`config.mk`:
```
export PLATFORM = asap7
export DESIGN_NAME = audio_stream_hub
export DESIGN_NICKNAME = d
export VERILOG_FILES = /design/src/rtl/audio_hub_pkg.sv /design/src/rtl/audio_sample_fifo.sv /design/src/rtl/audio_stream_hub.sv
export SDC_FILE = /design/constraint.sdc
export NUM_CORES = 1
export LEC_CHECK = 0
export BUFFER_PORTS_ARGS = -buffer_cell BUFx2_ASAP7_75t_R
export CORE_MARGIN = 1.5
export CORE_UTILIZATION = 38
export CORNER = BC
export DETAILED_ROUTE_END_ITERATION = 10
export SETUP_SLACK_MARGIN = 40.0
export SLEW_MARGIN = 30
export SYNTH_ARGS = -nofsm -noshare
export SYNTH_HDL_FRONTEND = slang
export SYNTH_SLANG_ARGS = --single-unit
```
`constraint.sdc`:
```
# times in ps, capacitances in fF
create_clock -name i_clk -period 390 [get_ports i_clk]
set_input_delay 19.5 -clock i_clk [delete_from_list [all_inputs] [get_ports i_clk]]
set_output_delay 19.5 -clock i_clk [all_outputs]
set_load 1 [all_outputs]
```
`src/rtl/audio_hub_pkg.sv`:
```
// audio_hub_pkg: shared mode encoding and counter width for the audio stream hub.
package audio_hub_pkg;
  typedef enum logic [1:0] {
    MODE_NORMAL   = 2'd0,
    MODE_LOOPBACK = 2'd1,
    MODE_MUTE     = 2'd2
  } mode_e;
  localparam int DROP_CNT_W = 8;
  // The unused encoding 3 behaves as NORMAL.
  function automatic mode_e decode_mode(input logic [1:0] m);
    return m == 2'd1 ? MODE_LOOPBACK : m == 2'd2 ? MODE_MUTE : MODE_NORMAL;
  endfunction
endpackage

```
`src/rtl/audio_sample_fifo.sv`:
```
// audio_sample_fifo: registered sample FIFO with flush; pop on empty is ignored.
module audio_sample_fifo #(
  parameter int DW    = 16,
  parameter int DEPTH = 8
) (
  input  logic                     clk_i,
  input  logic                     rst_ni,
  input  logic                     push_i,
  input  logic                     pop_i,
  input  logic                     flush_i,
  input  logic [DW-1:0]            data_i,
  output logic [DW-1:0]            data_o,
  output logic                     full_o,
  output logic                     empty_o,
  output logic [$clog2(DEPTH):0]   count_o
);
  localparam int AW = $clog2(DEPTH);
  logic [DW-1:0] mem_q [DEPTH];
  logic [AW-1:0] wr_q, wr_d, rd_q, rd_d;
  logic [AW:0]   cnt_q, cnt_d;
  logic          do_push, do_pop;
  assign empty_o = cnt_q == '0;
  assign full_o  = cnt_q == (AW+1)'(DEPTH);
  assign count_o = cnt_q;
  assign do_pop  = pop_i & !empty_o;
  assign do_push = push_i & (!full_o | do_pop);
  assign data_o  = empty_o ? '0 : mem_q[rd_q];
  assign wr_d    = flush_i ? '0 : wr_q + AW'(do_push);
  assign rd_d    = flush_i ? '0 : rd_q + AW'(do_pop);
  assign cnt_d   = flush_i ? '0 : cnt_q + (AW+1)'(do_push) - (AW+1)'(do_pop);
  always_ff @(posedge clk_i or negedge rst_ni) begin
    if (!rst_ni) begin
      wr_q  <= '0;
      rd_q  <= '0;
      cnt_q <= '0;
    end else begin
      wr_q  <= wr_d;
      rd_q  <= rd_d;
      cnt_q <= cnt_d;
    end
  end
  always_ff @(posedge clk_i) begin
    if (do_push && !flush_i) mem_q[wr_q] <= data_i;
  end
endmodule

```
`src/rtl/audio_stream_hub.sv`:
```
// audio_stream_hub: NCH-channel Avalon-ST bridge between codec ADC/DAC ports and the core,
// with record/playback FIFOs, mode select, DAC attenuation and ADC overrun counters.
module audio_stream_hub
  import audio_hub_pkg::*;
#(
  parameter int NCH   = 2,
  parameter int DW    = 16,
  parameter int DEPTH = 8
) (
  input  logic                      i_clk,
  input  logic                      i_rst_n,
  input  logic [1:0]                i_mode,
  input  logic [2:0]                i_atten,
  input  logic [NCH*DW-1:0]         from_adc_data,
  input  logic [NCH-1:0]            from_adc_valid,
  output logic [NCH-1:0]            from_adc_ready,
  output logic [NCH*DW-1:0]         o_rec_data,
  output logic [NCH-1:0]            o_rec_valid,
  input  logic [NCH-1:0]            i_rec_ready,
  input  logic [NCH*DW-1:0]         i_play_data,
  input  logic [NCH-1:0]            i_play_valid,
  output logic [NCH-1:0]            o_play_ready,
  output logic [NCH*DW-1:0]         to_dac_data,
  output logic [NCH-1:0]            to_dac_valid,
  input  logic [NCH-1:0]            to_dac_ready,
  output logic [NCH*DROP_CNT_W-1:0] o_drop_cnt
);
  mode_e mode_q, mode_d, prev_q;
  logic  run_q, flush;
  assign mode_d         = decode_mode(i_mode);
  assign flush          = mode_q != prev_q;
  assign from_adc_ready = {NCH{run_q}};
  always_ff @(posedge i_clk or negedge i_rst_n) begin
    if (!i_rst_n) begin
      mode_q <= MODE_NORMAL;
      prev_q <= MODE_NORMAL;
      run_q  <= 1'b0;
    end else begin
      mode_q <= mode_d;
      prev_q <= mode_q;
      run_q  <= 1'b1;
    end
  end
  for (genvar c = 0; c < NCH; c++) begin : g_ch
    logic [DW-1:0]            rec_head, dac_head, dac_in;
    logic signed [DW-1:0]     dac_att;
    logic                     rec_full, rec_empty, dac_full, dac_empty;
    logic                     adc_fire, rec_pop, dac_push, dac_pop, drop;
    logic [$clog2(DEPTH):0]   rec_cnt, dac_cnt;
    logic                     unused_cnt;
    logic [DROP_CNT_W-1:0]    drop_q, drop_d;
    assign unused_cnt = ^{rec_cnt, dac_cnt};
    assign adc_fire   = from_adc_valid[c] & run_q;
    // In loopback the record head moves straight into the DAC FIFO while it has room.
    assign rec_pop    = !rec_empty & (mode_q == MODE_LOOPBACK ? !dac_full : i_rec_ready[c]);
    assign drop       = adc_fire & rec_full & !rec_pop;
    assign dac_push   = mode_q == MODE_LOOPBACK ? rec_pop
                      : mode_q == MODE_NORMAL & i_play_valid[c] & o_play_ready[c];
    assign dac_pop    = mode_q != MODE_MUTE & to_dac_ready[c];
    assign dac_in     = mode_q == MODE_LOOPBACK ? rec_head : i_play_data[c*DW +: DW];
    assign dac_att    = $signed(dac_head) >>> i_atten;
    assign drop_d     = (drop && drop_q != '1) ? drop_q + DROP_CNT_W'(1) : drop_q;
    assign o_rec_valid[c]                     = mode_q != MODE_LOOPBACK & !rec_empty;
    assign o_rec_data[c*DW +: DW]             = rec_head;
    assign o_play_ready[c]                    = run_q & (mode_q == MODE_MUTE | mode_q == MODE_NORMAL & !dac_full);
    assign to_dac_valid[c]                    = mode_q == MODE_MUTE | !dac_empty;
    assign to_dac_data[c*DW +: DW]            = mode_q == MODE_MUTE ? '0 : dac_att;
    assign o_drop_cnt[c*DROP_CNT_W +: DROP_CNT_W] = drop_q;
    always_ff @(posedge i_clk or negedge i_rst_n) begin
      if (!i_rst_n) drop_q <= '0;
      else          drop_q <= drop_d;
    end
    audio_sample_fifo #(.DW(DW), .DEPTH(DEPTH)) u_rec (
      .clk_i   (i_clk),
      .rst_ni  (i_rst_n),
      .push_i  (adc_fire),
      .pop_i   (rec_pop),
      .flush_i (1'b0),
      .data_i  (from_adc_data[c*DW +: DW]),
      .data_o  (rec_head),
      .full_o  (rec_full),
      .empty_o (rec_empty),
      .count_o (rec_cnt)
    );
    audio_sample_fifo #(.DW(DW), .DEPTH(DEPTH)) u_dac (
      .clk_i   (i_clk),
      .rst_ni  (i_rst_n),
      .push_i  (dac_push),
      .pop_i   (dac_pop),
      .flush_i (flush),
      .data_i  (dac_in),
      .data_o  (dac_head),
      .full_o  (dac_full),
      .empty_o (dac_empty),
      .count_o (dac_cnt)
    );
  end
endmodule

```
`asap7_excerpts/config.mk`:
```
# Excerpt of asap7/config.mk
# The design's config.mk overrides what is set with ?=.
export DONT_USE_CELLS          = *x1p*_ASAP7* *xp*_ASAP7*
export DONT_USE_CELLS          += SDF* ICG*
export PLACE_DENSITY ?= 0.60
export MIN_ROUTING_LAYER       ?= M2
export MIN_CLK_ROUTING_LAYER   ?= M4
export MAX_ROUTING_LAYER       ?= M7
```
`asap7_excerpts/tech.lef`:
```
# Excerpt of asap7/lef/asap7_tech_1x_201209.lef
LAYER M1
  TYPE ROUTING ;
  DIRECTION VERTICAL ;
  PITCH 0.036 ;
  WIDTH 0.018 ;
END M1
LAYER M2
  TYPE ROUTING ;
  DIRECTION HORIZONTAL ;
  WIDTH 0.018 ;
  PITCH 0.045 0.036 ;
END M2
LAYER M3
  TYPE ROUTING ;
  DIRECTION VERTICAL ;
  PITCH 0.036 ;
  WIDTH 0.018 ;
END M3
LAYER M4
  TYPE ROUTING ;
  DIRECTION HORIZONTAL ;
  PITCH 0.048 ;
  WIDTH 0.024 ;
END M4
LAYER M5
  TYPE ROUTING ;
  DIRECTION VERTICAL ;
  PITCH 0.048 ;
  WIDTH 0.024 ;
END M5
LAYER M6
  TYPE ROUTING ;
  DIRECTION HORIZONTAL ;
  PITCH 0.064 ;
  WIDTH 0.032 ;
END M6
LAYER M7
  TYPE ROUTING ;
  DIRECTION VERTICAL ;
  PITCH 0.064 ;
  WIDTH 0.032 ;
  TYPE ROUTING ;
  DIRECTION VERTICAL ;
END M7
# Excerpt of asap7/lef/asap7sc7p5t_28_R_1x_220121a.lef
SITE asap7sc7p5t
  CLASS CORE ;
  SIZE 0.054 BY 0.270 ;
END asap7sc7p5t
```
`asap7_excerpts/setRC.tcl`:
```
# Excerpt of asap7/setRC.tcl
# kohm/um and fF/um, for estimates until the routed wires are extracted.
set_layer_rc -layer M2 -resistance 4.62311E-02 -capacitance 1.84542E-01
set_layer_rc -layer M3 -resistance 3.63251E-02 -capacitance 1.53955E-01
set_layer_rc -layer M4 -resistance 2.03083E-02 -capacitance 1.89434E-01
set_layer_rc -layer M5 -resistance 1.93005E-02 -capacitance 1.71593E-01
set_layer_rc -layer M6 -resistance 1.18619E-02 -capacitance 1.76146E-01
set_layer_rc -layer M7 -resistance 1.25311E-02 -capacitance 1.47030E-01
set_wire_rc -signal -resistance 3.23151E-02 -capacitance 1.73323E-01
set_wire_rc -clock -resistance 5.13971E-02 -capacitance 1.44549E-01
```
`asap7_excerpts/cells.lib`:
```
/* Parts of the Liberty data used for synthesis and timing (excerpt, values as in the source). It
   holds, for a selection of cell families, the type with the most instances after synthesis (run
   1). It also covers part of the worst setup path after synthesis (run 1). Some of that path's arcs
   have their delay table, with only the index points near the path's slews and loads. Where several
   tables fit an arc's edges, the slowest sets its delay; tables that set no delay on this path are
   left out. Further tables are examples, with their first few index points only. All files have the
   units and conditions of the first. Everything else is left out. */
/* asap7/lib/NLDM/asap7sc7p5t_AO_RVT_FF_nldm_211120.lib.gz */
library (asap7sc7p5t_AO_RVT_FF_nldm_211120) {
  delay_model : table_lookup;
  capacitive_load_unit (1,ff);
  leakage_power_unit : "1pW";
  time_unit : "1ps";
  voltage_unit : "1V";
  input_threshold_pct_fall : 50;
  input_threshold_pct_rise : 50;
  nom_temperature : 0;
  nom_voltage : 0.77;
  output_threshold_pct_fall : 50;
  output_threshold_pct_rise : 50;
  slew_lower_threshold_pct_fall : 10;
  slew_lower_threshold_pct_rise : 10;
  slew_upper_threshold_pct_fall : 90;
  slew_upper_threshold_pct_rise : 90;
  operating_conditions (PVT_0P77V_0C) {
    process : 1;
    temperature : 0;
    voltage : 0.77;
  }
  cell (AO21x1_ASAP7_75t_R) {
    area : 0.08748;
    leakage_power () {
      value : 82.0151;
    }
    pin (Y) {
      direction : output;
      function : "(A1 * A2) + (B)";
    }
    pin (A1) {
      direction : input;
      capacitance : 0.620008;
      rise_capacitance : 0.620008;
      fall_capacitance : 0.611597;
    }
    pin (A2) {
      direction : input;
      capacitance : 0.634173;
      rise_capacitance : 0.634173;
      fall_capacitance : 0.634001;
    }
    pin (B) {
      direction : input;
      capacitance : 0.634463;
      rise_capacitance : 0.626818;
      fall_capacitance : 0.634463;
    }
  }
}
/* asap7/lib/NLDM/asap7sc7p5t_OA_RVT_FF_nldm_211120.lib.gz */
library (asap7sc7p5t_OA_RVT_FF_nldm_211120) {
  cell (OA21x2_ASAP7_75t_R) {
    area : 0.10206;
    leakage_power () {
      value : 118.393;
    }
    pin (Y) {
      direction : output;
      function : "(A1 * B) + (A2 * B)";
    }
    pin (A1) {
      direction : input;
      capacitance : 0.618357;
      rise_capacitance : 0.61012;
      fall_capacitance : 0.618357;
    }
    pin (A2) {
      direction : input;
      capacitance : 0.64849;
      rise_capacitance : 0.64849;
      fall_capacitance : 0.648421;
    }
    pin (B) {
      direction : input;
      capacitance : 0.636321;
      rise_capacitance : 0.636321;
      fall_capacitance : 0.629252;
    }
  }
}
/* asap7/lib/NLDM/asap7sc7p5t_SIMPLE_RVT_FF_nldm_211120.lib.gz */
library (asap7sc7p5t_SIMPLE_RVT_FF_nldm_250407) {
  lu_table_template (delay_template_7x7) {
    variable_1 : input_net_transition;
    variable_2 : total_output_net_capacitance;
  }
  power_lut_template (power_template_7x7) {
    variable_1 : input_transition_time;
    variable_2 : total_output_net_capacitance;
  }
  cell (AND2x2_ASAP7_75t_R) {
    area : 0.08748;
    pin (Y) {
      direction : output;
      function : "(A * B)";
      timing () {
        related_pin : "A";
        timing_sense : positive_unate;
        timing_type : combinational;
        cell_rise (delay_template_7x7) {
          index_1 ("10, 20");
          index_2 ("2.88, 5.76, 11.52");
          values ( \
            "18.1461, 22.4705, 30.3905", \
            "19.9057, 24.2429, 32.1739" \
          );
        }
      }
    }
    pin (A) {
      direction : input;
      capacitance : 0.565527;
      rise_capacitance : 0.565527;
      fall_capacitance : 0.554236;
    }
    pin (B) {
      direction : input;
      capacitance : 0.577011;
      rise_capacitance : 0.576139;
      fall_capacitance : 0.577011;
    }
  }
  cell (FAx1_ASAP7_75t_R) {
    area : 0.20412;
    pin (CON) {
      direction : output;
      function : "(!A * !B) + (!A * !CI) + (!B * !CI)";
      timing () {
        related_pin : "B";
        timing_sense : negative_unate;
        timing_type : combinational;
        when : "(!A * CI)";
        cell_rise (delay_template_7x7) {
          index_1 ("10, 20");
          index_2 ("0.72, 1.44");
          values ( \
            "16.3148, 20.2073", \
            "19.2649, 23.1567" \
          );
        }
      }
    }
    pin (SN) {
      direction : output;
      function : "(A * B * !CI) + (A * !B * CI) + (!A * B * CI) + (!A * !B * !CI)";
    }
    pin (A) {
      direction : input;
      capacitance : 2.04328;
      rise_capacitance : 2.04328;
      fall_capacitance : 2.0414;
    }
    pin (B) {
      direction : input;
      capacitance : 2.24198;
      rise_capacitance : 2.23871;
      fall_capacitance : 2.24198;
    }
    pin (CI) {
      direction : input;
      capacitance : 1.65129;
      rise_capacitance : 1.64904;
      fall_capacitance : 1.65129;
    }
  }
  cell (NAND2x1_ASAP7_75t_R) {
    area : 0.08748;
    cell_leakage_power : 73.0228;
    leakage_power () {
      value : 73.0228;
    }
    pin (Y) {
      direction : output;
      function : "(!A) + (!B)";
      internal_power () {
        related_pin : "B";
        rise_power (power_template_7x7) {
          index_1 ("5, 10, 20");
          index_2 ("0.72, 1.44, 2.88");
          values ( \
            "0.258992, 0.283162, 0.305277", \
            "0.236216, 0.257186, 0.281577", \
            "0.228164, 0.240709, 0.257539" \
          );
        }
      }
    }
    pin (A) {
      direction : input;
      capacitance : 1.07898;
      rise_capacitance : 1.07898;
      fall_capacitance : 1.04531;
    }
    pin (B) {
      direction : input;
      capacitance : 1.08055;
      rise_capacitance : 1.07894;
      fall_capacitance : 1.08055;
    }
  }
  cell (NAND3x1_ASAP7_75t_R) {
    area : 0.16038;
    pin (Y) {
      direction : output;
      function : "(!A) + (!B) + (!C)";
      timing () {
        related_pin : "C";
        timing_sense : negative_unate;
        timing_type : combinational;
        cell_rise (delay_template_7x7) {
          index_1 ("10, 20, 40");
          index_2 ("1.44, 2.88, 5.76");
          values ( \
            "14.5585, 18.5541, 26.3416", \
            "17.9823, 21.9882, 29.7872", \
            "23.981, 28.7165, 36.8085" \
          );
        }
      }
    }
    pin (A) {
      direction : input;
      capacitance : 1.42068;
      rise_capacitance : 1.41627;
      fall_capacitance : 1.42068;
    }
    pin (B) {
      direction : input;
      capacitance : 1.38196;
      rise_capacitance : 1.38196;
      fall_capacitance : 1.33708;
    }
    pin (C) {
      direction : input;
      capacitance : 1.33341;
      rise_capacitance : 1.33341;
      fall_capacitance : 1.28371;
    }
  }
  cell (OR2x2_ASAP7_75t_R) {
    area : 0.08748;
    pin (Y) {
      direction : output;
      function : "(A) + (B)";
      timing () {
        related_pin : "A";
        timing_sense : positive_unate;
        timing_type : combinational;
        cell_rise (delay_template_7x7) {
          index_1 ("10, 20");
          index_2 ("1.44, 2.88");
          values ( \
            "15.8444, 18.1936", \
            "18.7859, 21.135" \
          );
        }
      }
    }
    pin (A) {
      direction : input;
      capacitance : 0.574119;
      rise_capacitance : 0.561511;
      fall_capacitance : 0.574119;
    }
    pin (B) {
      direction : input;
      capacitance : 0.572042;
      rise_capacitance : 0.572042;
      fall_capacitance : 0.571471;
    }
  }
}
/* asap7/lib/NLDM/asap7sc7p5t_SEQ_RVT_FF_nldm_220123.lib */
library (asap7sc7p5t_SEQ_RVT_FF_nldm_220123) {
  power_lut_template (passive_power_template_7x1) {
    variable_1 : input_transition_time;
  }
  cell (DFFHQNx1_ASAP7_75t_R) {
    area : 0.2916;
    leakage_power () {
      value : 150.698;
    }
    pin (QN) {
      direction : output;
      function : "IQN";
    }
    pin (CLK) {
      direction : input;
      capacitance : 0.52201;
      rise_capacitance : 0.517449;
      fall_capacitance : 0.52201;
      internal_power () {
        when : "(!D * !QN)";
        fall_power (passive_power_template_7x1) {
          index_1 ("5, 10");
          values ( \
            "0.729938, 0.724046" \
          );
        }
      }
    }
    pin (D) {
      direction : input;
      capacitance : 0.62135;
      rise_capacitance : 0.62135;
      fall_capacitance : 0.619256;
    }
    ff (IQN,IQNN) {
      clocked_on : "CLK";
      next_state : "!D";
    }
  }
}
```
Yosys cells after proc, flatten, opt, wreduce, memory -nomap -nowiden
Memory sizes are Yosys's and may differ from the RTL's. Cells that the tools add are included.

Div/mod/pow operators: 0. Order comparisons: 0. Multiply operators: 0. Bitwise operators: 36. Multiplexer cells: 28. Reductions and logical operators: 20. Equal/unequal tests: 13. $add $sub $neg: 18. Shift-type cells: 2.

Operators by type and width (number): 16-bit 2-to-1 mux (8); 16-bit by 3-bit >>> shifter with 16-bit output (2); 1-bit AND (28); 3-bit by 1-bit adder with 3-bit output (8); 4-bit by 1-bit adder with 4-bit output (4); 8-bit by 1-bit adder with 8-bit output (second input constant) (2); 4-bit == test (second input constant) (4); 4-bit zero test (4); 8-bit inequality test (second input constant) (2); 4-bit by 1-bit subtractor with 4-bit output (4); 1-bit 2-to-1 mux (12); 3-bit 2-to-1 mux (4); 1-bit zero test (11); 4-bit 2-to-1 mux (2); 1-bit OR (8); 2-bit by 1-bit == test with 1-bit output (second input constant) (2); 2-bit == test (second input constant) (2); 1-bit logical AND (4); 2-bit 2-to-1 mux (2); 2-bit zero test (1); 2-bit by 1-bit inequality test with 1-bit output (second input constant) (1); 2-bit inequality test (1); 2-bit inequality test (second input constant) (1).

Input port bits: 79. Register bits after elaboration: 61. RAM bits: 512. Word-level logic and storage cells: 138. ROM bits: 0. Bits in latches: 0. Memories: 4.

Memory list: g_ch[0].u_dac.mem_q (depth 8, bits a word 16, rd ports 1, clocked after Yosys merged registers in 0, wr ports 1, line audio_sample_fifo.sv:18) `logic [DW-1:0] mem_q [DEPTH];`; g_ch[0].u_rec.mem_q (depth 8, bits a word 16, rd ports 1, clocked after Yosys merged registers in 0, wr ports 1, line audio_sample_fifo.sv:18); g_ch[1].u_dac.mem_q (depth 8, bits a word 16, rd ports 1, clocked after Yosys merged registers in 0, wr ports 1, line audio_sample_fifo.sv:18); g_ch[1].u_rec.mem_q (depth 8, bits a word 16, rd ports 1, clocked after Yosys merged registers in 0, wr ports 1, line audio_sample_fifo.sv:18).

Depth between registers and ports, before layout
Gate-level depths: netlist (run 1).

Word-level depth: 11. Gate-level depth with buffers: 11. Depth with buffers taken out: 9.

Cells and area by module
A second synthesis (run 1) with hierarchy kept.

Cells, all modules: 3383. Area total of the unflattened synthesis: 437.881 µm².

By module, submodules not included: audio_sample_fifo (g_ch[1].u_dac ...) (instances 2, area an instance 97.978 µm², cells an instance 736, seq. area each 41.116 µm²); audio_sample_fifo (g_ch[0].u_dac ...) (instances 2, area an instance 97.861 µm², cells an instance 736, seq. area each 41.116 µm²); audio_stream_hub (instances 1, area an instance 46.204 µm², cells an instance 439, seq. area each 7.961 µm²).

Worst setup path before layout (run 1)
Ideal clock, no wire load.

Path type: reg2reg. From: reg g_ch[0].u_dac.cnt_q[1]. To: reg g_ch[0].u_rec.cnt_q[2]. Setup time: 14.7 ps. Buffers on the path: 0. Setup slack: 131.3 ps. Data arrival time: 244.0 ps. Cell stages (with the launch flop): 10. Period minus slack after synthesis: 258.7 ps. Path through: DFFASRHQNx1 NAND3x1 OA211x2 OR2x2 AND2x2 XNOR2x2 NAND2x1 FAx1 XNOR2x2 XNOR2x2.

Word-level cells in the longest chain between the ends: 9.

Ends and longest elaborated chain: start: declaration (line audio_sample_fifo.sv:20) `logic [AW:0] cnt_q, cnt_d;`; start signal: assignment (line audio_sample_fifo.sv:39) `cnt_q <= cnt_d;`; 4-bit == test (*) (line audio_sample_fifo.sv:23) `assign full_o = cnt_q == (AW+1)'(DEPTH);`; 1-bit zero test (*) (line audio_stream_hub.sv:55) `assign rec_pop = !rec_empty & (mode_q == MODE_LOOPBACK ? !dac_full : i_rec_ready[c]);`; 1-bit 2-to-1 mux (*) (line audio_stream_hub.sv:55); 1-bit AND (*) (line audio_stream_hub.sv:55); 1-bit AND (*) (line audio_sample_fifo.sv:25) `assign do_pop = pop_i & !empty_o;`; 1-bit OR (line audio_sample_fifo.sv:26) `assign do_push = push_i & (!full_o | do_pop);`; 1-bit AND (line audio_sample_fifo.sv:26); 4-bit by 1-bit adder with 4-bit output (line audio_sample_fifo.sv:30) `assign cnt_d = flush_i ? '0 : cnt_q + (AW+1)'(do_push) - (AW+1)'(do_pop);`; 4-bit by 1-bit subtractor with 4-bit output (*) (line audio_sample_fifo.sv:30); named net g_ch[0].u_rec.cnt_d[2] (line audio_sample_fifo.sv:20); end signal: assignment (line audio_sample_fifo.sv:39); end: declaration (line audio_sample_fifo.sv:20).

The timed path passes the listed nets; every way through them passes the cells marked *. A chain may end at the register's enable or synchronous reset.

Worst setup path after layout (run 1)
From: reg g_ch[1].u_dac.rd_q[0]. To: out to_dac_data[28].

Word-level cells in the longest chain between the ends: 4.

Ends and longest elaborated chain: start: declaration (line audio_sample_fifo.sv:19) `logic [AW-1:0] wr_q, wr_d, rd_q, rd_d;`; start signal: assignment (line audio_sample_fifo.sv:38) `rd_q <= rd_d;`; memory read 8 x 16 bit; 16-bit 2-to-1 mux (line audio_sample_fifo.sv:27) `assign data_o = empty_o ? '0 : mem_q[rd_q];`; 16-bit by 3-bit >>> shifter with 16-bit output (line audio_stream_hub.sv:61) `assign dac_att = $signed(dac_head) >>> i_atten;`; 16-bit 2-to-1 mux (line audio_stream_hub.sv:67) `assign to_dac_data[c*DW +: DW] = mode_q == MODE_MUTE ? '0 : dac_att;`; end: declaration (line audio_stream_hub.sv:23) `output logic [NCH*DW-1:0] to_dac_data,`.

No other way between the ends.

Use of the excerpt's cells after synthesis (run 1)
Instances and area: DFFHQNx1 (number 512, total area 149.299 µm²); NAND2x1 (number 437, total area 38.229 µm²); AO21x1 (number 409, total area 35.779 µm²); OA21x2 (number 304, total area 31.026 µm²); AND2x2 (number 185, total area 16.184 µm²); OR2x2 (number 17, total area 1.487 µm²); FAx1 (number 4, total area 0.816 µm²); NAND3x1 (number 3, total area 0.481 µm²); types not in the excerpt (36) (number 1295, total area 136.250 µm²); total (number 3166, total area 409.552 µm²).

Cell delays on the worst setup path before layout (run 1)
Ideal clock, no wire load.

Path type: reg2reg. Clock arrival at the launching flip-flop: 0.0 ps.

Arcs: DFFASRHQNx1 (timing arc CLK to QN, edge in and out rise to fall, slew at the input 0.0 ps, load capacitance 4.84 fF, cell delay 51.8 ps, arrival at the output 51.8 ps); NAND3x1 (timing arc C to Y, edge in and out fall to rise, slew at the input 36.1 ps, load capacitance 2.50 fF, cell delay 26.2 ps, arrival at the output 78.0 ps); OA211x2 (timing arc A2 to Y, edge in and out rise to rise, slew at the input 30.0 ps, load capacitance 1.52 fF, cell delay 25.2 ps, arrival at the output 103.2 ps); OR2x2 (timing arc A to Y, edge in and out rise to rise, slew at the input 10.9 ps, load capacitance 2.86 fF, cell delay 18.4 ps, arrival at the output 121.6 ps); AND2x2 (timing arc A to Y, edge in and out rise to rise, slew at the input 11.9 ps, load capacitance 3.21 fF, cell delay 19.0 ps, arrival at the output 140.6 ps); XNOR2x2 (timing arc B to Y, edge in and out rise to rise, slew at the input 13.8 ps, load capacitance 2.82 fF, cell delay 24.9 ps, arrival at the output 165.5 ps); NAND2x1 (timing arc B to Y, edge in and out rise to fall, slew at the input 13.2 ps, load capacitance 2.24 fF, cell delay 10.5 ps, arrival at the output 176.0 ps); FAx1 (timing arc B to CON, edge in and out fall to rise, slew at the input 14.3 ps, load capacitance 1.08 fF, cell delay 19.5 ps, arrival at the output 195.5 ps); XNOR2x2 (timing arc A to Y, edge in and out rise to fall, slew at the input 29.4 ps, load capacitance 0.92 fF, cell delay 28.8 ps, arrival at the output 224.3 ps); XNOR2x2 (timing arc B to Y, edge in and out fall to rise, slew at the input 7.6 ps, load capacitance 0.62 fF, cell delay 19.8 ps, arrival at the output 244.0 ps).

Data arrival time: 244.0 ps. Data required time: 375.3 ps. Setup slack: 131.3 ps.

==> summary.md, run 1 <==
| Metric | Value |
|---|---|
| H-Tree Depth | 1 |
| DIE AREA | 0.00128 mm2 |
| DRT Wirelength | 9680 um |
| Detailed Route Iter0 Violations | 577 |
| CP Buf/Inv Count | 5 |
| Logic gate share of total power | 46.3% |
| MaxCap Viol Count | 0 |
| Reg2Reg Setup Slack | 73 ps |
| Hold path start | from_adc_data[5] |
| Unrepaired setup endpoints after global routing | true |
| Fin crit period | 353 ps |
| CTS Root Cell | BUFx8 |
| Worst slew pin tran | 200 ps |
| Min setup slack post-route | 37.5 ps |
| Peak supply drop | 0.00769 V |
| Clock Power Share | 15.7% |
| Reg2reg path depth | 8 |
| CP peak stage delay | 44 ps |
| Gate Count Post-Synth | 3166 |
| Top cells by area, synth | DFFHQNx1 36%, NAND2x1 9.3%, AO21x1 8.7% |
| Sequential share of the synthesized area | 42.1% |
| Synth Warn # | 1 |
| First-pass GRT wire length | 14300 um |
| Setup_tns | 0 ps |
| CTS Buffer Depth | 3 |
| Hold Fails Final Rpt | 0 |
| Routability cong. | 0.551 |
| Worst reg2reg path endpoint | g_ch[0].u_dac.mem_q[3][0] |
| DR DRC count | 0 |
| Mapped Avg Cell Area | 0.129 um2 |
| Sequential share of power | 38.0% |
| Top delay family on crit path | buffers and inverters |
| Area Growth Syn to Fin | 12.8% |
| Pins over their slew limit | 0 |
| Worst EP arrival | 333 ps |
| Tot Pwr | 0.0109 W |
| Net Switching | 0.00368 W |
| Top cell type's share of synthesized area | 36.5% |
| Ports | 167 |
| Outcome | finished, final reports clean |
| Total GRT Usage | 8.72% |
| Layout Utilization | 43.1% |
| Core outline area | 0.00107 mm2 |
| Netlist cell types | 44 |
| Critical path peak fanout | 6 |
| Period utilization | 90.4% |
| Cts bufs inserted | 31 |
| M4 routed WL | 625 um |
| Num Clock Sinks | 573 |
| Vias in the first global route | 25100 |
| ANT nets after route | 0 |
| Port bufs | 166 |
| Drt wl/cell | 2.49 um |
| Hold Crit Class | input pin to register |
| P_leak | 298 nW |
| Dominant cell type by area after synthesis | DFFHQNx1 |
| Worst Skew | 9.95 ps |
| Vias | 29000 |
| Die Y-Extent | 35.8 um |
| PwrDens | 23500 mW/mm2 |
| M2 Wirelength | 4240 um |
| Worst Hold Slack | 4.89 ps |
| CTS clk-pin slew, worst paths | 17 ps |
| Hold Path Depth | 6 |
| Die width | 35.8 um |
| Fraction of registers with async set/reset | 10.6% |
| Pre-antenna DRT Iters | 5 |
| Fraction of layout cells with a size suffix above 1 | 37.4% |
| Pint | 0.00718 W |
| FP Rows | 121 |
| Ys flop type | DFFHQNx1 |
| CP Cell Sequence | BUFx3 > INVx5 > BUFx6f > BUFx12f > AO21x1 > AO22x2 > OR3x1 > AO22x2 > NAND2x1 > AND4x2 > BUFx3 |
| Hold Path End | g_ch[0].u_rec.mem_q[5][5] |
| Relative slew slack | 37.6% |
| Slowest stage cell, crit path | DFFASRHQNx1 |
| Sw Ratio | 33.9% |
| Startpoint types | register |
| Total gr overflow | 0 |
| CTS tree | built |
| # nets final | 3637 |
| Worst setup EP type | output pin |
| Synth Register Bits | 573 |
| Cell count along the critical path | 11 |
| Ant. Diodes | 0 |
| HPWL after detailed placement | 6120 um |
| Routed wl M3 | 4570 um |
| Largest net degree at the start of global routing | 66 |
| Type of the worst setup path | register to output pin |
| Dpl ws | 77.6 ps |
| Setup violators final | 0 |
| Worst r2r src | mode_q[1] |
| Worst-Skew Late Latency | 84 ps |
| Via density | 7.48 |
| Filler cell count in the final layout | 5486 |
| Critical Path RT | 371 ps |
| Post-Syn Area | 410 um2 |
| Effective utilization at floorplan | 38.2% |
| Max Clock Freq | 2.84 GHz |
-- what timing repair did --
item                                   in CTS  in global routing
cloned                                      9                  6
hold buffers                              248                  0
endpoints found under the hold margin     569                  0
gates resized for setup                    62                 63
setup endpoints to repair                  30                 36
setup buffers                              20                 16
pin swaps                                   4                 26
-- worst register-to-register path: cells and delay by family, from the launching register on --
kind / cells / stage delay [ps]
buf+inv: 2 / 56
simple gates: 4 / 142
flops: 1 / 64
compound gates: 1 / 17
xor+xnor: 1 / 30
-- power by group through the flow --
stage | Sequential [W] | Clock, W | Combinational, W
after detailed placement | 0.00421 | 0 | 0.00464
after floorplan | 0.00413 | 0 | 0.00398
after global placement | 0.00422 | 0 | 0.00463
after CTS | 0.00414 | 0.00173 | 0.00490
after global routing | 0.00416 | 0.00179 | 0.00527
final | 0.00412 | 0.00171 | 0.00503
-- cells in the mapped netlist (all sizes together), types with 5 or more instances --
cell type	count
DFFHQN	512
NAND2	437
AO21	410
OA21	304
NOR2	267
BUF	226
INV	205
AND2	185
OA211	146
OR3	92
AND3	80
DFFASRHQN	61
AO22	58
XNOR2	42
AO221	29
OR2	17
AOI21	14
OR4	13
AO222	10
OR5	9
OAI21	8
AND4	5
AOI211	5
AOI221	5
-- stage by stage --
stage,area (um2),std cells
2_1_floorplan,412,3227
6_report,462,3882
4_1_cts,458,3860
5_1_grt,462,3882
3_3_place_gp,421,3525
3_5_place_dp,421,3525
-- registers in the layout (all words and copies together), names as in the netlist --
| name | count |
|---|---|
| mode_q | 2 |
| g_ch.u_dac.rd_q | 6 |
| g_ch.u_dac.wr_q | 6 |
| run_q | 1 |
| g_ch.u_rec.wr_q | 6 |
| g_ch.u_dac.mem_q | 256 |
| g_ch.u_rec.rd_q | 6 |
| g_ch.u_rec.mem_q | 256 |
| g_ch.drop_q | 16 |
| g_ch.u_rec.count_o | 8 |
| g_ch.u_dac.count_o | 8 |
| prev_q | 2 |
-- placed cells by master, fill, tap and decap left out, types with 10 or more instances in the layout --
cell type and n:
DFFHQNx1 512, NAND2x1 437, AO21x1 405, BUFx2 404, OA21x2 304, NOR2x1 256, INVx1 198, AND2x2 176
OA211x2 146, OR3x1 87, AND3x1 80, BUFx3 75, TIEHIx1 62, DFFASRHQNx1 61, AO22x1 42, XNOR2x2 40
BUFx16f 30, AO221x1 29, BUFx6f 23, OR2x2 17, AO22x2 16, AOI21x1 14, OR4x1 13, NOR2x2 11
BUFx12f 11, AO222x2 10
-- worst max-delay path by stage --
stage / from / slack, ps / endpoint
after floorplan: g_ch[0].u_dac.count_o[1] / 131 / g_ch[0].u_rec.count_o[2]
after global routing: g_ch[0].u_dac.rd_q[0] / 26 / to_dac_data[1]
final: g_ch[1].u_dac.rd_q[0] / 37 / to_dac_data[28]
after detailed placement: mode_q[1] / 78 / g_ch[0].u_dac.mem_q[0][11]
after global placement: mode_q[1] / 79 / g_ch[0].u_dac.mem_q[0][0]
after CTS: g_ch[0].u_dac.rd_q[0] / 33 / to_dac_data[1]
-- cells by family (layout without fill, tap and decap cells) --
logic type / Yosys count / after routing / synth area share (%)
buf+inv: 431 / 783 / 6.58
simple gates: 1110 / 1110 / 23.9
flops: 573 / 573 / 42.1
xor+xnor: 46 / 46 / 1.81
compound gates: 1001 / 1001 / 25.4
fa+ha+maj: 4 / 4 / 0.199
other cells: 1 / 62 / 0.0107
-- routing by layer --
metal  GRT usage (%)  part of all wire, %
M5              1.57                  2.5
M2              22.2                   44
M7                 0                    0
M4              1.26                  6.5
M3              17.4                   47
M6                 0                    0
-- final cells by class --
cell class / instances / area [um2] / area share (%)
Timing Repair Buffer: 520 / 43.8 / 9.49
Clock buffer: 43 / 11.4 / 2.48
Multi-Input combinational cell: 2161 / 212 / 45.8
Sequential cell: 573 / 172 / 37.3
Tap cell: 303 / 8.84 / 1.91
Inverter: 205 / 9.20 / 1.99
Clock inverter: 15 / 1.74 / 0.376
Tie cell: 62 / 2.71 / 0.587
(Power assumes the default switching activity.)
==> run 2, diff against run 1 <==
==> constraint.sdc (replaced) <==
# times in ps, capacitances in fF
create_clock -name i_clk -period 390 [get_ports i_clk]
set_input_delay 97.5 -clock i_clk [delete_from_list [all_inputs] [get_ports i_clk]]
set_output_delay 97.5 -clock i_clk [all_outputs]
set_load 1 [all_outputs]
==> summary.md, run 2 (same netlist as run 1, synthesis figures left out) <==
| Metric | Value |
|---|---|
| Outcome | finished, violations left |
| Failing checks | setup timing |
| Hold Fails Final Rpt | 0 (unchanged) |
| Worst-Skew Late Latency | 75 ps (-9 ps) |
| Effective utilization at floorplan | 38.2% (unchanged) |
| Vias in the first global route | 24700 (-1.7%) |
| Top Registers | g_ch.u_dac.mem_q (256), g_ch.u_rec.mem_q (256), g_ch.drop_q (16) |
| M4 routed WL | 692 um (+11%) |
| Fraction of layout cells with a size suffix above 1 | 36.4% (-0.96 points) |
| Worst EP arrival | 309 ps (-24 ps) |
| Cts bufs inserted | 34 (+9.7%) |
| Logic gate share of total power | 50.1% (+3.8 points) |
| HPWL after detailed placement | 6170 um (+0.86%) |
| H-Tree Depth | 2 (+1) |
| P_leak | 310 nW (+4.3%) |
| Clock Power Share | 14.7% (-1.0 points) |
| FP Rows | 121 (unchanged) |
| Pint | 0.00789 W (+9.9%) |
| CTS Buffer Depth | 3 (unchanged) |
| Ant. Diodes | 0 (unchanged) |
| Port bufs | 166 (unchanged) |
| Die width | 35.8 um (unchanged) |
| Net Switching | 0.00395 W (+7.2%) |
| ANT nets after route | 0 (unchanged) |
| MaxCap Viol Count | 0 (unchanged) |
| Sequential share of power | 35.1% (-2.9 points) |
| Total gr overflow | 0 (unchanged) |
| Pre-antenna DRT Iters | 4 (-1) |
| Detailed Route Iter0 Violations | 591 (+2.4%) |
| Total GRT Usage | 9.21% (+0.49 points) |
| DIE AREA | 0.00128 mm2 (unchanged) |
| Largest net degree at the start of global routing | 62 (-6.1%) |
| Top Metal Used | M5 |
| Vias | 28500 (-2.0%) |
| Sw Ratio | 33.3% (-0.55 points) |
| Period utilization | 104% (+14 points) |
| Max Clock Freq | 2.46 GHz (-13%) |
| # nets final | 3488 (-4.1%) |
| Hold buffers post-CTS | 0 (-100%) |
| M2 Wirelength | 4490 um (+5.9%) |
| Critical path peak fanout | 10 (+4) |
| Hold Crit Class | input pin to asynchronous set/reset pin |
| First-pass GRT wire length | 14800 um (+3.1%) |
| Relative slew slack | 51.8% (+14 points) |
| Unrepaired setup endpoints after global routing | true |
| Pins over their slew limit | 0 (unchanged) |
| Die Y-Extent | 35.8 um (unchanged) |
| Cells after DPL | 3543 (+0.51%) |
| Critical Path RT | 293 ps (-78 ps) |
| Non-filler cells, final | 3732 (-3.9%) |
| Min setup slack post-route | -16.9 ps (-54.3 ps) |
| CTS tree | built |
| Fin crit period | 407 ps (+54.4 ps) |
| Core outline area | 0.00107 mm2 (unchanged) |
| Peak supply drop | 0.00815 V (+6.0%) |
| Worst setup EP type | output pin |
| Worst slew pin tran | 154 ps (-45.3 ps) |
| Area Growth Syn to Fin | 13.9% |
| CTS Root Cell | BUFx8 |
| Startpoint types | register |
| DR DRC count | 0 (unchanged) |
| Worst Skew | 9.28 ps (-0.669 ps) |
| Ports | 167 (unchanged) |
| Commonest non-fill, non-tap cell in the layout | DFFHQNx1 |
| Dpl ws | 13.0 ps (-64.6 ps) |
| Via density | 7.63 (+2.0%) |
| CTS clk-pin slew, worst paths | 14 ps (-3 ps) |
| Num Clock Sinks | 573 (unchanged) |
| Routability cong. | 0.546 (-0.92%) |
| Type of the worst setup path | register to output pin |
| Setup violators final | 29 (+29) |
| DRT Wirelength | 10100 um (+4.4%) |
| Most frequent cells in the layout | 512 x DFFHQNx1, 406 x AO21x1, 389 x NAND2x1 |
| PwrDens | 25400 mW/mm2 (+7.9%) |
| Routed wl M3 | 4590 um (+0.48%) |
| Drt wl/cell | 2.71 um (+8.6%) |
## run 2: per-layer routing
metal  up-vias  global-route usage, %
M4         190                   1.70
M7           -                      0
M3        1257                   17.7
M2       16000                   23.6
M6           0                      0
M1       11100                      -
M5           0                   2.09
## run 2: layout make-up
class,instances,area [um2]
Clock buffer,45,12.2
Clock inverter,15,1.59
Fill cell,5367,604
Inverter,205,9.36
Multi-Input combinational cell,2163,216
Sequential cell,573,172
Tap cell,303,8.84
Tie cell,62,2.71
Timing Repair Buffer,366,43.0
## run 2: path summary, 6_finish.rpt
check                                      start                         to  slack [ps]  cells after the start
max in group asynchronous                i_rst_n      g_ch[0].u_dac.rd_q[0]         303                      2
hold reg to reg                g_ch[1].drop_q[7]          g_ch[1].drop_q[7]          40                      1
setup reg to reg                       mode_q[1]  g_ch[1].u_dac.mem_q[3][8]          61                      8
hold / removal                           i_rst_n          g_ch[0].drop_q[2]          33                      2
setup / recovery           g_ch[1].u_dac.rd_q[1]            to_dac_data[28]         -17                      9
min in group i_clk                     i_mode[0]                  mode_q[1]          33                      2
## run 2: critical path, stage by stage (launching register included)
cell and delay [ps]:
DFFASRHQNx1 43, BUFx3 19, NOR2x2 19, BUFx3 25, AO22x1 23, NOR2x1 18
AOI22x1 18, NAND2x1 13, AND4x1 30, BUFx3 17
## run 2: timing repair
action,4_1_cts,5_1_grt
cloned,38,3
resized for setup,293,71
endpoints found under the hold margin,0,0
pin swaps,97,108
setup buffers,55,33
endpoints found under the setup margin,66,65
## run 2: power by group through the flow
stage,clock network (W),registers (W),logic [W]
after global placement,0,0.00420,0.00467
final,0.00174,0.00416,0.00593
after CTS,0.00177,0.00415,0.00568
after detailed placement,0,0.00419,0.00468
after global routing,0.00183,0.00420,0.00618
after floorplan,0,0.00413,0.00398
## run 2: per-stage QoR
step | cell area [um2] | util (%) | setup TNS, ps | total power [W] | hold slack, ps
3_5_place_dp | 423 | 39.5 | 0 | 0.00887 | 39.7
5_1_grt | 466 | 43.6 | -773 | 0.0122 | 26.1
6_report | 466 | 43.6 | -344 | 0.0118 | 32.5
2_1_floorplan | 412 | - | 0 | 0.00811 | 37.8
4_1_cts | 460 | 43.0 | -493 | 0.0116 | 24.7
3_3_place_gp | 423 | 39.5 | 0 | 0.00887 | 39.5
==> run 3, diff against run 2 <==
CTS_BUF_LIST = BUFx4_ASAP7_75t_R   (was not set)
GPL_TIMING_DRIVEN = 0   (was not set)
==> summary.md, run 3 (same netlist as run 1, synthesis figures left out) <==
| Metric | Value |
|---|---|
| Outcome | finished, violations left |
| Failing checks | setup timing |
| Top Registers | g_ch.u_dac.mem_q (256), g_ch.u_rec.mem_q (256), g_ch.drop_q (16) |
| Min setup slack post-route | -45.7 ps (-28.9 ps) |
| Clock Power Share | 15.4% (+0.7 points) |
| PwrDens | 24900 mW/mm2 (-2.0%) |
| DRT Wirelength | 10900 um (+8.4%) |
| H-Tree Depth | 3 (+1) |
| Worst-Skew Late Latency | 85 ps (+10 ps) |
| Unrepaired setup endpoints after global routing | true |
| Critical Path RT | 293 ps (about the same) |
| Most frequent cells in the layout | 512 x DFFHQNx1, 406 x AO21x1, 400 x NAND2x1 |
| Period utilization | 112% (+7.4 points) |
| Sw Ratio | 33.5% (+0.19 points) |
| MaxCap Viol Count | 0 (unchanged) |
| ANT nets after route | 0 (unchanged) |
| Max Clock Freq | 2.30 GHz (-6.6%) |
| Hold Fails Final Rpt | 0 (unchanged) |
| Via density | 7.62 (about the same) |
| # nets final | 3662 (+5.0%) |
| Startpoint types | register |
| Largest net degree at the start of global routing | 28 (-55%) |
| DIE AREA | 0.00128 mm2 (unchanged) |
| Total gr overflow | 0 (unchanged) |
| Pint | 0.00780 W (-1.1%) |
| Vias | 30100 (+5.9%) |
| Filler cell count in the final layout | 5668 (+5.6%) |
| Relative slew slack | 78.5% (+27 points) |
| Effective utilization at floorplan | 38.2% (unchanged) |
| CTS clk-pin slew, worst paths | 14 ps (about the same) |
| Type of the worst setup path | register to output pin |
| CTS Buffer Depth | 3 (unchanged) |
| Sequential cell area | 172 um2 (unchanged) |
| Critical path peak fanout | 5 (-5) |
| Drt wl/cell | 2.77 um (+2.3%) |
| Total GRT Usage | 10.0% (+0.81 points) |
| Hold Crit Class | input pin to asynchronous set/reset pin |
| CTS tree | built |
| Die width | 35.8 um (unchanged) |
| Logic gate share of total power | 49.5% (-0.6 points) |
| Core outline area | 0.00107 mm2 (unchanged) |
| Pre-antenna DRT Iters | 5 (+1) |
| HPWL after detailed placement | 7880 um (+28%) |
| Routed wl M3 | 5120 um (+12%) |
| Routability cong. | 0.578 (+5.8%) |
| Pins over their slew limit | 0 (unchanged) |
| Port bufs | 164 (-1.2%) |
| Layout Utilization | 44.1% (+0.52 points) |
| Fin crit period | 436 ps (+28.9 ps) |
| Fraction of layout cells with a size suffix above 1 | 40.0% (+3.6 points) |
| Net Switching | 0.00393 W (-0.28%) |
| M2 Wirelength | 4560 um (+1.6%) |
| DR DRC count | 0 (unchanged) |
| Ports | 167 (unchanged) |
| Worst slew pin tran | 68.9 ps (-85.4 ps) |
| Commonest non-fill, non-tap cell in the layout | DFFHQNx1 |
| Worst EP arrival | 338 ps (+29 ps) |
| Setup violators final | 32 (+10%) |
| Num Clock Sinks | 573 (unchanged) |
| CTS Root Cell | BUFx4 |
| FP Rows | 121 (unchanged) |
| Cells after DPL | 3696 (+4.3%) |
| Worst setup EP type | output pin |
| M4 routed WL | 939 um (+36%) |
| Multi-input logic area | 214 um2 (-0.91%) |
| Sequential share of power | 35.2% (about the same) |
| P_leak | 313 nW (+0.71%) |
| Peak supply drop | 0.00772 V (-5.3%) |
| Area Growth Syn to Fin | 15.2% |
| Die Y-Extent | 35.8 um (unchanged) |
| Ant. Diodes | 0 (unchanged) |
| First-pass GRT wire length | 15900 um (+7.9%) |
| Worst Hold Slack | 17.9 ps (-14.7 ps) |
| Cts bufs inserted | 101 (+200%) |
| Detailed Route Iter0 Violations | 652 (+10%) |
| Vias in the first global route | 26900 (+8.7%) |
| Worst Skew | 7.20 ps (-2.08 ps) |
| Non-filler cells, final | 3954 (+5.9%) |
## run 3: timing repair
item | CTS | global route
gates resized for setup | 352 | 37
pin swaps | 142 | 62
setup buffers | 57 | 8
endpoints found under the setup margin | 68 | 67
gates cloned | 16 | 2
hold buffers | 0 | 0
## run 3: path summary, 6_finish.rpt
check	from	to	slack [ps]	cells after the start
worst max-delay path	g_ch[1].u_dac.rd_q[0]	to_dac_data[16]	-46	10
worst min-delay path	i_rst_n	g_ch[1].u_rec.rd_q[0]	18	1
worst max register to register	g_ch[1].u_dac.count_o[1]	g_ch[1].u_rec.mem_q[1][9]	111	8
worst min register to register	g_ch[0].u_dac.mem_q[6][9]	g_ch[0].u_dac.mem_q[6][9]	45	2
max in group asynchronous	i_rst_n	g_ch[1].u_dac.rd_q[2]	313	2
min in group i_clk	i_mode[0]	mode_q[1]	25	2
## run 3: per-stage QoR
step / TNS [ps] / cell area, um2 / power (W) / worst slack (ps)
2_1_floorplan: 0 / 412 / 0.00811 / 71.1
3_3_place_gp: 0 / 433 / 0.00902 / 12.9
3_5_place_dp: 0 / 434 / 0.00903 / 12.7
4_1_cts: -1359 / 470 / 0.0117 / -51.8
5_1_grt: -1728 / 472 / 0.0121 / -61.7
6_report: -1181 / 472 / 0.0117 / -45.7
## run 3: final cells by class
type	instances	area share, %
repair buffers	249	5.08
clock buffers	157	3.39
flip-flops and latches	573	36.5
tie cells	62	0.575
clock inverters	18	0.232
plain buffers	226	4.95
inverters	205	1.94
well taps	303	1.87
multi-input cells	2161	45.4
## run 3: worst max-delay path: stages (launching register included)
cell and delay (ps):
DFFASRHQNx1 57, BUFx3 22, BUFx6f 13, AND2x2 13, AO21x1 16, AO222x2 32
AOI21x1 19, AO221x1 25, OA21x2 17, AO32x1 20, BUFx3 14
## run 3: power groups by stage
| stage | logic [W] | registers [W] | clock network (W) |
|---|---|---|---|
| 2_1_floorplan | 0.00398 | 0.00413 | 0 |
| 3_3_place_gp | 0.00484 | 0.00418 | 0 |
| 3_5_place_dp | 0.00485 | 0.00418 | 0 |
| 4_1_cts | 0.00571 | 0.00413 | 0.00182 |
| 5_1_grt | 0.00604 | 0.00417 | 0.00191 |
| 6_report | 0.00581 | 0.00413 | 0.00181 |
## run 3: layer usage
layer	vias to the layer above	global-route usage, %	share of wire (%)
M5	0	2.37	2.9
M6	0	0	0
M4	273	2.36	8.6
M1	11500	-	-
M3	1598	19.8	47
M2	16800	24.4	42
M7	-	0	0
